**src/rtl/arilla_arb_pkg.sv**
```systemverilog
// Shared types for the arilla bus arbiter: owner encoding and reset owner.
package arilla_arb_pkg;

    typedef enum logic {
        OWN0 = 1'b0,
        OWN1 = 1'b1
    } owner_e;

    localparam owner_e ARB_RESET_OWNER = OWN0;

endpackage

```
**src/rtl/arilla_arb_ctrl.sv**
```systemverilog
// Owner FSM with hold counter: parks on the last owner and bounds how long a
// locking owner may keep the bus while the other requester waits.
module arilla_arb_ctrl
    import arilla_arb_pkg::*;
#(
    parameter int MaxHold = 4
) (
    input  logic   clk,
    input  logic   rst_n,
    input  logic   req0,
    input  logic   req1,
    input  logic   lock0,
    input  logic   lock1,
    input  logic   s_inhibit,
    output owner_e owner
);

    owner_e     owner_reg;
    logic [3:0] hold_cnt_reg;

    logic       req_own;
    logic       req_oth;
    logic       lock_own;
    logic       complete;
    logic [4:0] hold_inc;
    logic       at_limit;
    logic       switch_now;

    always_comb begin
        req_own  = (owner_reg == OWN1) ? req1  : req0;
        req_oth  = (owner_reg == OWN1) ? req0  : req1;
        lock_own = (owner_reg == OWN1) ? lock1 : lock0;
        complete = req_own & ~s_inhibit;
        hold_inc = {1'b0, hold_cnt_reg} + 5'd1;
        at_limit = (hold_inc >= 5'(MaxHold));
        // A stalled owner transaction (req_own & s_inhibit) never satisfies this.
        switch_now = req_oth & (~req_own | (complete & (~lock_own | at_limit)));
    end

    always_ff @(posedge clk) begin
        if (!rst_n) begin
            owner_reg    <= ARB_RESET_OWNER;
            hold_cnt_reg <= 4'd0;
        end else if (switch_now) begin
            owner_reg    <= (owner_reg == OWN1) ? OWN0 : OWN1;
            hold_cnt_reg <= 4'd0;
        end else if (!req_oth) begin
            hold_cnt_reg <= 4'd0;
        end else if (complete) begin
            hold_cnt_reg <= at_limit ? 4'(MaxHold) : hold_inc[3:0];
        end
    end

    assign owner = owner_reg;

endmodule

```
**src/rtl/arilla_bus_arbiter.sv**
```systemverilog
// Two-requester arilla bus arbiter: routes the owner's request to the slave
// and steers inhibit/intercept. Width defaults track SYSTEM__XLEN/ALEN/BLEN.
module arilla_bus_arbiter
    import arilla_arb_pkg::*;
#(
    parameter int DataWidth        = 32,
    parameter int ByteAddressWidth = 32,
    parameter int ByteSize         = 8,
    parameter int MaxHold          = 4,
    localparam int BeWidth         = DataWidth / ByteSize
) (
    input  logic                        clk,
    input  logic                        rst_n,

    input  logic [ByteAddressWidth-1:0] m0_addr,
    input  logic                        m0_rd,
    input  logic                        m0_wr,
    input  logic [BeWidth-1:0]          m0_be,
    input  logic [DataWidth-1:0]        m0_wdata,
    input  logic                        m0_lock,
    output logic [DataWidth-1:0]        m0_rdata,
    output logic                        m0_inhibit,
    output logic                        m0_intercept,

    input  logic [ByteAddressWidth-1:0] m1_addr,
    input  logic                        m1_rd,
    input  logic                        m1_wr,
    input  logic [BeWidth-1:0]          m1_be,
    input  logic [DataWidth-1:0]        m1_wdata,
    input  logic                        m1_lock,
    output logic [DataWidth-1:0]        m1_rdata,
    output logic                        m1_inhibit,
    output logic                        m1_intercept,

    output logic [ByteAddressWidth-1:0] s_addr,
    output logic                        s_rd,
    output logic                        s_wr,
    output logic [BeWidth-1:0]          s_be,
    output logic [DataWidth-1:0]        s_wdata,
    input  logic [DataWidth-1:0]        s_rdata,
    input  logic                        s_inhibit,
    input  logic                        s_intercept
);

    if (MaxHold < 1 || MaxHold > 15) begin : g_bad_max_hold
        $error("arilla_bus_arbiter: MaxHold must be in 1..15");
    end

    owner_e     owner;
    logic [1:0] inhibit_vec;
    logic [1:0] intercept_vec;

    arilla_arb_ctrl #(
        .MaxHold (MaxHold)
    ) u_ctrl (
        .clk       (clk),
        .rst_n     (rst_n),
        .req0      (m0_rd | m0_wr),
        .req1      (m1_rd | m1_wr),
        .lock0     (m0_lock),
        .lock1     (m1_lock),
        .s_inhibit (s_inhibit),
        .owner     (owner)
    );

    always_comb begin
        if (owner == OWN1) begin
            s_addr  = m1_addr;
            s_rd    = m1_rd;
            s_wr    = m1_wr;
            s_be    = m1_be;
            s_wdata = m1_wdata;
        end else begin
            s_addr  = m0_addr;
            s_rd    = m0_rd;
            s_wr    = m0_wr;
            s_be    = m0_be;
            s_wdata = m0_wdata;
        end
    end

    // Non-owner is held off and never sees the slave's intercept.
    for (genvar gi = 0; gi < 2; gi++) begin : g_steer
        assign inhibit_vec[gi]   = (owner == owner_e'(1'(gi))) ? s_inhibit   : 1'b1;
        assign intercept_vec[gi] = (owner == owner_e'(1'(gi))) ? s_intercept : 1'b0;
    end

    assign m0_inhibit   = inhibit_vec[0];
    assign m1_inhibit   = inhibit_vec[1];
    assign m0_intercept = intercept_vec[0];
    assign m1_intercept = intercept_vec[1];
    assign m0_rdata     = s_rdata;
    assign m1_rdata     = s_rdata;

endmodule
```
**config.mk**
```make
export PLATFORM = ihp-sg13g2
export DESIGN_NAME = arilla_bus_arbiter
export DESIGN_NICKNAME = d
export VERILOG_FILES = /design/src/rtl/arilla_arb_pkg.sv /design/src/rtl/arilla_arb_ctrl.sv /design/src/rtl/arilla_bus_arbiter.sv
export SDC_FILE = /design/constraint.sdc
export NUM_CORES = 1
export LEC_CHECK = 0
export BUFFER_PORTS_ARGS = -buffer_cell sg13g2_buf_2
export CAP_MARGIN = 20
export CORE_UTILIZATION = 25
export CTS_BUF_LIST = sg13g2_buf_8
export CTS_CLUSTER_DIAMETER = 200
export DETAILED_ROUTE_END_ITERATION = 16
export PLACE_DENSITY = 0.78
export REMOVE_ABC_BUFFERS = 1
export SLEW_MARGIN = 20
export SYNTH_ARGS = -nofsm -noshare
export SYNTH_HDL_FRONTEND = slang
export SYNTH_SLANG_ARGS = --single-unit
```
**constraint.sdc**
```tcl
create_clock -name clk -period 0.8 [get_ports clk]
set_input_delay 0.04 -clock clk [delete_from_list [all_inputs] [get_ports clk]]
set_output_delay 0.04 -clock clk [all_outputs]
set_load 0.005 [all_outputs]
```
# [After elaboration in Yosys (flattened, before gate mapping)]
# Index checks and enable logic that the tools add are counted.
# W data, S select, Z words.
[op_classes] n_addsub=1 magnitude_cmp=1 mux=14 bitwise_logic=12 reduce_logical=1
[ops] operator="$mux W32" count=2
[ops] operator="$mux W1" count=10
[ops] operator="$mux W4" count=2
[ops] operator="$add A4 B1 Y5 const B" count=1
[ops] operator="$ge A5 B3 Y1 const B" count=1
[ops] operator="$not A1 Y1" count=5
[ops] operator="$or A1 B1 Y1" count=4
[ops] operator="$and A1 B1 Y1" count=3
[ops] operator="$reduce_or A3 Y1" count=1
[totals] ff_bits=5 inputBits=178 output_inout_bits=138

# [Logic depth before layout (Yosys ltp)]
# Gate-level depths: netlist of the first run.
[depth] depth_word=7 depth_mapped=5 ltp_nobuf=4

# [By module]
# A second synthesis of the first run with hierarchy kept.
[hier_totals] hier_cells=177 area_unflattened_um2=2576.4
[modules_own_cells] module="arilla_bus_arbiter" instances=1 cells_per_inst=148 area_per_inst_um2=2121.0 seq_area_each_um2=0.0
[modules_own_cells] module="arilla_arb_ctrl" instances=1 cells_per_inst=29 area_per_inst_um2=455.4 seq_area_each_um2=196.0

# [Worst setup path after synthesis of the first run]
# Ideal clock, no wire load.
[synth_timing] path_kind="reg2reg" from="reg u_ctrl.owner_reg (netlist: u_ctrl.owner)" to="reg u_ctrl.hold_cnt_reg[1]" setup_time_ns=0.121 arrival_time_ns=0.708 required_time_ns=0.679 setup_slack_ns=-0.030 path_stages_with_launch=6 synth_period_minus_slack_ns=0.830 path_cell_list="dfrbpq_1 buf_8 nor2b_2 a22oi_1 mux2_1 a21oi_2"
[synth_between] elab_chain_len=7 word_cells_on_any_way=12 classes_between="3 x mux; 8 x bitwise; 1 x reduce/logical"
[synth_lines] element="start, declared" line_no="arilla_arb_ctrl.sv:18" rtl="owner_e owner_reg;"
[synth_lines] element="start signal, assigned" line_no="arilla_arb_ctrl.sv:45" rtl="owner_reg <= (owner_reg == OWN1) ? OWN0 : OWN1;"
[synth_lines] element="$mux W1" line_no="arilla_arb_ctrl.sv:32" rtl="lock_own = (owner_reg == OWN1) ? lock1 : lock0;"
[synth_lines] element="$not A1 Y1" line_no="arilla_arb_ctrl.sv:37" rtl="switch_now = req_oth & (~req_own | (complete & (~lock_own | at_limit)));"
[synth_lines] element="$or A1 B1 Y1" line_no="arilla_arb_ctrl.sv:37"
[synth_lines] element="$and A1 B1 Y1" line_no="arilla_arb_ctrl.sv:37"
[synth_lines] element="$or A1 B1 Y1" line_no="arilla_arb_ctrl.sv:37"
[synth_lines] element="$and A1 B1 Y1" line_no="arilla_arb_ctrl.sv:37"
[synth_lines] element="$reduce_or A3 Y1 (no source line)"
[synth_lines] element="end signal, assigned" line_no="arilla_arb_ctrl.sv:50" rtl="hold_cnt_reg <= at_limit ? 4'(MaxHold) : hold_inc[3:0];"
[synth_lines] element="end, declared" line_no="arilla_arb_ctrl.sv:19" rtl="logic [3:0] hold_cnt_reg;"
# Several ways; a longest one is shown, not always the timed one.
# A chain may end at the register's enable or synchronous reset.

# [Worst setup path in the final report of the first run]
# Ends and elaborated chain as after synthesis.

==> flow_summary.yaml, run 1 <==
global_routing:
  grt_max_degree: 9
  grt_use_total_pct: 9.94
  grt_overflow: 0
  grt_pass1_vias: 2064
  grt_pass1_wl_um: 18100
  antenna_found_initial: 0
setup_path:
  path_max_fanout: 6
  crit_type: "flop to flop"
  cp_data_arrival_time_ps: 880
  cp-end-kind: "flop"
  cp-start-kind: "flop"
  required_ps: 790
drt:
  wl_metal4_um: 172
  first_iter_violations: 97
  dr_total_vias: 1849
  wl_um: 13900
  wl_metal2_um: 5890
  wl_metal3_um: 6610
  drc_errors: 0
  first_pass_iters: 4
  avgRoutedWirePerCell_um: 37.9
  ant_nets: 0
  avgViaCountPerCell: 5.05
final_layout:
  stdcell_count: 366
  areaGrowthSynthToFinish_pct: 99.3
  nFillCells: 538
  nets: 546
  layout-drive-gt1-share_pct: 69.9
  final_area_um2: 4710
  utilization_pct: 51.6
  largest_register_ffs: 3
  diodes: 0
yosys:
  syn_area_um2: 2360
  synth_top_cells_by_area: "mux2_1, buf_1, dfrbpq_1, buf_2, a21oi_2"
  ys_ff_latch: 4
  ys_types: 21
  ys_seq_area_share_pct: 8.30
  syn_inst: 182
  yosys-top-cells-count: "mux2_1, buf_1, buf_2"
  ys.warnings.count: 1
  yosysMostFrequentCell: "mux2_1"
  synth.avg_cell_area_um2: 13.0
  synth_top_area_cell: "mux2_1"
  synth.top_cell.area_share_pct: 56.1
  synthFlopType: "dfrbpq_1"
placement:
  placedCellCount: 359
  gp_congestion: 0.624
  placement.cell_area_um2: 4190
  dp_hpwl_um: 12800
  port-buffer-count: 219
clock_network:
  cts.htree.levels: 1
  cts_buffer_depth: 2
  cts_tree: "done"
  cts.sinks: 4
  ctsHoldBuffers: 0
  worstSkewPairLatency_ps: 120
  root_buffer: "buf_8"
  clk_pin_slew_ps: 20
  cts_made_buffers: 3
floorplan:
  die_area_um2: 17500
  fp.dieH_um: 132
  n_tap_cell: 0
  coreArea_um2: 9120
  rows: 25
  start_util_pct: 25.9
  io_pins: 316
  die_x_um: 132
timing:
  hold_viol: 0
  drv_slew: 0
  setup_violations: 74
  drv_fanout: 0
  tightest_slew_ps: 204
  fin_skew_ps: 0.0322
  fmax_mhz: 1120
  post-route-worst-setup-slack_ps: -90.4
  max-slew-margin-rel_pct: 91.9
  rsz0062_at_grt: "yes"
  fin_crit_sh_pct: 111
  fin_crit_ps: 890
power_and_ir_drop:
  p_per_area_nw_per_um2: 414
  leakagePower_nw: 328
  irDropWorstVdd_v: 0.00426
run_status:
  violations: "negative setup slack"
  outcome: "finished, violations left"
job:
  cap_violations: 0
hold_path:
  min_path_type: "input port to output pin"
## metrics by stage
stage	total power [mW]	TNS (ps)	setup WS (ps)	hold WS, ps
global route	2.04	-7500	-127	80.2
global placement	1.37	-236	-39.7	80.1
finish	1.95	-4590	-90.4	80.1
CTS	1.94	-5370	-103	75.3
detailed placement	1.40	-1420	-89.0	80.1
floorplan	0.787	-63980	-1200	80.0
## critical path: stages (launching register included)
cell	delay (ps)
dfrbpq_2	220
nor2b_2	100
a22oi_1	170
mux2_1	220
a21oi_2	60
## layout make-up
type	count	area [um^2]	area share (%)
Sequential cell	4	198	4.20
Clock buffer	3	70.8	1.50
Multi-Input combinational cell	99	1580	33.6
Tie cell	4	29.0	0.617
Timing Repair Buffer	251	2800	59.5
Inverter	5	27.2	0.578
## where the power goes
group | internal [mW] | switching, mW
combinational | 0.909 | 0.406
clock | 0.274 | 0.0667
sequential | 0.283 | 0.00768
total | 1.47 | 0.481
## cells by family after synthesis
| family | Yosys count | synth area share [%] |
|---|---|---|
| buf+inv | 78 | 25.1 |
| flops | 4 | 8.30 |
| compound gates | 8 | 3.61 |
| mux | 73 | 56.1 |
| other cells | 1 | 0.307 |
| simple gates | 18 | 6.61 |
## what timing repair did
item	CTS	global route
setup buffers	3	3
setup endpoints to repair	76	76
gates resized for setup	30	8
pin swaps	2	1
## worst paths after layout
check | startpoint | endpoint | slack (ps) | cells past startpoint
setup / recovery | u_ctrl.owner | u_ctrl.hold_cnt_reg[1] | -90 | 4
hold reg to reg | u_ctrl.hold_cnt_reg[1] | u_ctrl.hold_cnt_reg[1] | 340 | 2
hold / removal | s_rdata[14] | m1_rdata[14] | 80 | 0
setup reg to reg | u_ctrl.owner | u_ctrl.hold_cnt_reg[1] | -90 | 4
## per-layer routing
metal,up-vias,GRT usage [%],share of wire [%]
Metal3,39,16.6,48
Metal4,33,0.405,1.2
Metal5,-,3.42,8.6
Metal1,924,-,-
Metal2,853,19.2,42
## cells in the final DEF, fill, tap and decap left out
cell type,Yosys,final
and2_1,1,1
a21oi_2,2,4
buf_1,64,6
nor2b_1,2,1
mux2_1,73,73
nor2_1,3,3
dfrbpq_2,0,1
buf_8,1,15
a21oi_1,3,1
dfrbpq_1,4,3
tiehi,1,4
nor2b_2,1,2
o21ai_1,2,2
buf_16,0,10
a22oi_1,1,1
or2_2,1,1
nand2_1,4,4
or2_1,2,2
buf_2,7,223
nand2b_1,2,2
inv_1,5,5
nand3_1,2,2
No activity file was read; power rests on OpenSTA's default activity.
==> run 2: changes to the inputs <==
--- a/config.mk
+++ b/config.mk
@@ -7,11 +7,11 @@
 export LEC_CHECK = 0
 export BUFFER_PORTS_ARGS = -buffer_cell sg13g2_buf_2
 export CAP_MARGIN = 20
-export CORE_UTILIZATION = 25
+export CORE_UTILIZATION = 28
 export CTS_BUF_LIST = sg13g2_buf_8
 export CTS_CLUSTER_DIAMETER = 200
 export DETAILED_ROUTE_END_ITERATION = 16
-export PLACE_DENSITY = 0.78
+export PLACE_DENSITY = 0.83
 export REMOVE_ABC_BUFFERS = 1
 export SLEW_MARGIN = 20
 export SYNTH_ARGS = -nofsm -noshare
==> constraint.sdc (replaced) <==
create_clock -name clk -period 0.86 [get_ports clk]
set_input_delay 0.043 -clock clk [delete_from_list [all_inputs] [get_ports clk]]
set_output_delay 0.043 -clock clk [all_outputs]
set_load 0.005 [all_outputs]
==> flow_summary.yaml, run 2 (same netlist as run 1, synthesis figures left out) <==
run_status:
  outcome: "finished, violations left"
  violations: "negative setup slack"
clock_network:
  worstSkewPairLatency_ps: 120
  cts_made_buffers: 3
  cts.htree.levels: 1
  cts_buffer_depth: 2
  cts_tree: "done"
  ctsHoldBuffers: 0
  cts.sinks: 4
  root_buffer: "buf_8"
  clk_pin_slew_ps: 20
timing:
  fin_skew_ps: 0.451
  whs_ps: 78.5
  hold_viol: 0
  max-slew-margin-rel_pct: 91.8
  rsz0062_at_grt: "yes"
  drv_fanout: 0
  drv_slew: 0
  tightest_slew_ps: 206
  fmax_mhz: 1130
  setup_violations: 18
  fin_crit_sh_pct: 103
  fin_crit_ps: 888
  post-route-worst-setup-slack_ps: -28.4
floorplan:
  die_area_um2: 16100
  die_x_um: 127
  rows: 23
  start_util_pct: 29.8
  coreArea_um2: 7930
  fp.dieH_um: 127
  io_pins: 316
  n_tap_cell: 0
global_routing:
  grt_pass1_wl_um: 18100
  grt_use_total_pct: 11.4
  antenna_found_initial: 0
  grt_pass1_vias: 1966
  grt_max_degree: 9
  grt_overflow: 0
final_layout:
  diodes: 0
  nets: 537
  largest_register_ffs: 3
  nFillCells: 457
  stdcell_count: 357
  multi_input_area_um2: 1570
  layout.cells.most_common: "buf_2"
  regArea_um2: 198
  layout-drive-gt1-share_pct: 68.1
  areaGrowthSynthToFinish_pct: 83.2
  mostFrequentLayoutCells: "buf_2, mux2_1, buf_8, buf_1, inv_1"
placement:
  placedCellCount: 349
  port-buffer-count: 219
  gp_congestion: 0.652
  dp_hpwl_um: 13500
hold_path:
  holdCritStartpoint: "rst_n"
  min_path_type: "input port to flop"
setup_path:
  required_ps: 860
  path_cells: "nor2b_2 -> a22oi_1 -> mux2_1 -> a21oi_2"
  crit_path_start: "u_ctrl.owner"
  cp-start-kind: "flop"
  cp_data_arrival_time_ps: 890
  crit_type: "flop to flop"
  critical-path-max-stage-delay_ps: 220
  slowest_stage: "mux2_1"
  cp-end-kind: "flop"
  path_max_fanout: 5
  regToRegSetupSlack_ps: -30
  r2r-start: "u_ctrl.owner"
drt:
  first_iter_violations: 107
  first_pass_iters: 4
  wl_metal4_um: 416
  wl_um: 14600
  dr_total_vias: 1851
  ant_nets: 0
  drc_errors: 0
  wl_metal3_um: 7030
  highest_layer: "Metal5"
  avgRoutedWirePerCell_um: 40.8
  wl_metal2_um: 5860
  avgViaCountPerCell: 5.18
job:
  cap_violations: 0
power_and_ir_drop:
  leakagePower_nw: 268
  p_per_area_nw_per_um2: 385
  irDropWorstVdd_v: 0.00625
## run 2: changes by cell type in the layout (fill, tap and decap cells not counted), sizes merged
cell  change
buf       -9
## run 2: worst paths after layout
check,end,cells after the start
worst max-delay path,u_ctrl.hold_cnt_reg[1],4
worst min register to register,u_ctrl.hold_cnt_reg[0],2
worst min-delay path,u_ctrl.owner,3
worst max register to register,u_ctrl.hold_cnt_reg[1],4
## run 2: final cells by class
class                      count  share of cell area (%)
clock buffer                   3                    1.64
inverter                       5                   0.629
multi-input combinational     99                    36.4
sequential                     4                    4.57
tie                            4                   0.671
timing repair buffer         242                    56.1
## run 2: worst max-delay path, delay by kind of cell, from the launching register on
family | cells | cell delay, ps
AO/OA/AOI/OAI | 2 | 240
multiplexers | 1 | 220
flip-flops | 1 | 210
AND/OR/NAND/NOR | 1 | 100
## run 2: where the power goes
group	switching (mW)	total (mW)	internal, mW
logic	0.354	1.07	0.713
clock network	0.0740	0.329	0.255
registers	0.00777	0.271	0.263
## run 2: what timing repair did
action,4_1_cts,5_1_grt
setup buffers,3,2
pin swaps,0,2
gates resized for setup,21,10
setup endpoints to repair,72,65
hold endpoints to repair,0,0
## run 2: metal layers
layer   global-route usage [%]  vias up
Metal2                    21.4      844
Metal4                    1.21       39
Metal1                       -      908
Metal5                    3.97        -
Metal3                    18.8       60
## run 2: metrics by stage
| step | area [um^2] | setup slack (ps) | TNS, ps | total power, mW | utilization [%] |
|---|---|---|---|---|---|
| after detailed placement | 3990 | -58.1 | -1020 | 1.22 | 50.4 |
| after global placement | 3990 | -39.0 | -619 | 1.21 | 50.4 |
| after global routing | 4330 | -71.0 | -1410 | 1.76 | 54.6 |
| final | 4330 | -28.4 | -155 | 1.67 | 54.6 |
| after floorplan | 1820 | -1140 | -59530 | 0.732 | - |
| after CTS | 4230 | -20.7 | -349 | 1.63 | 53.3 |
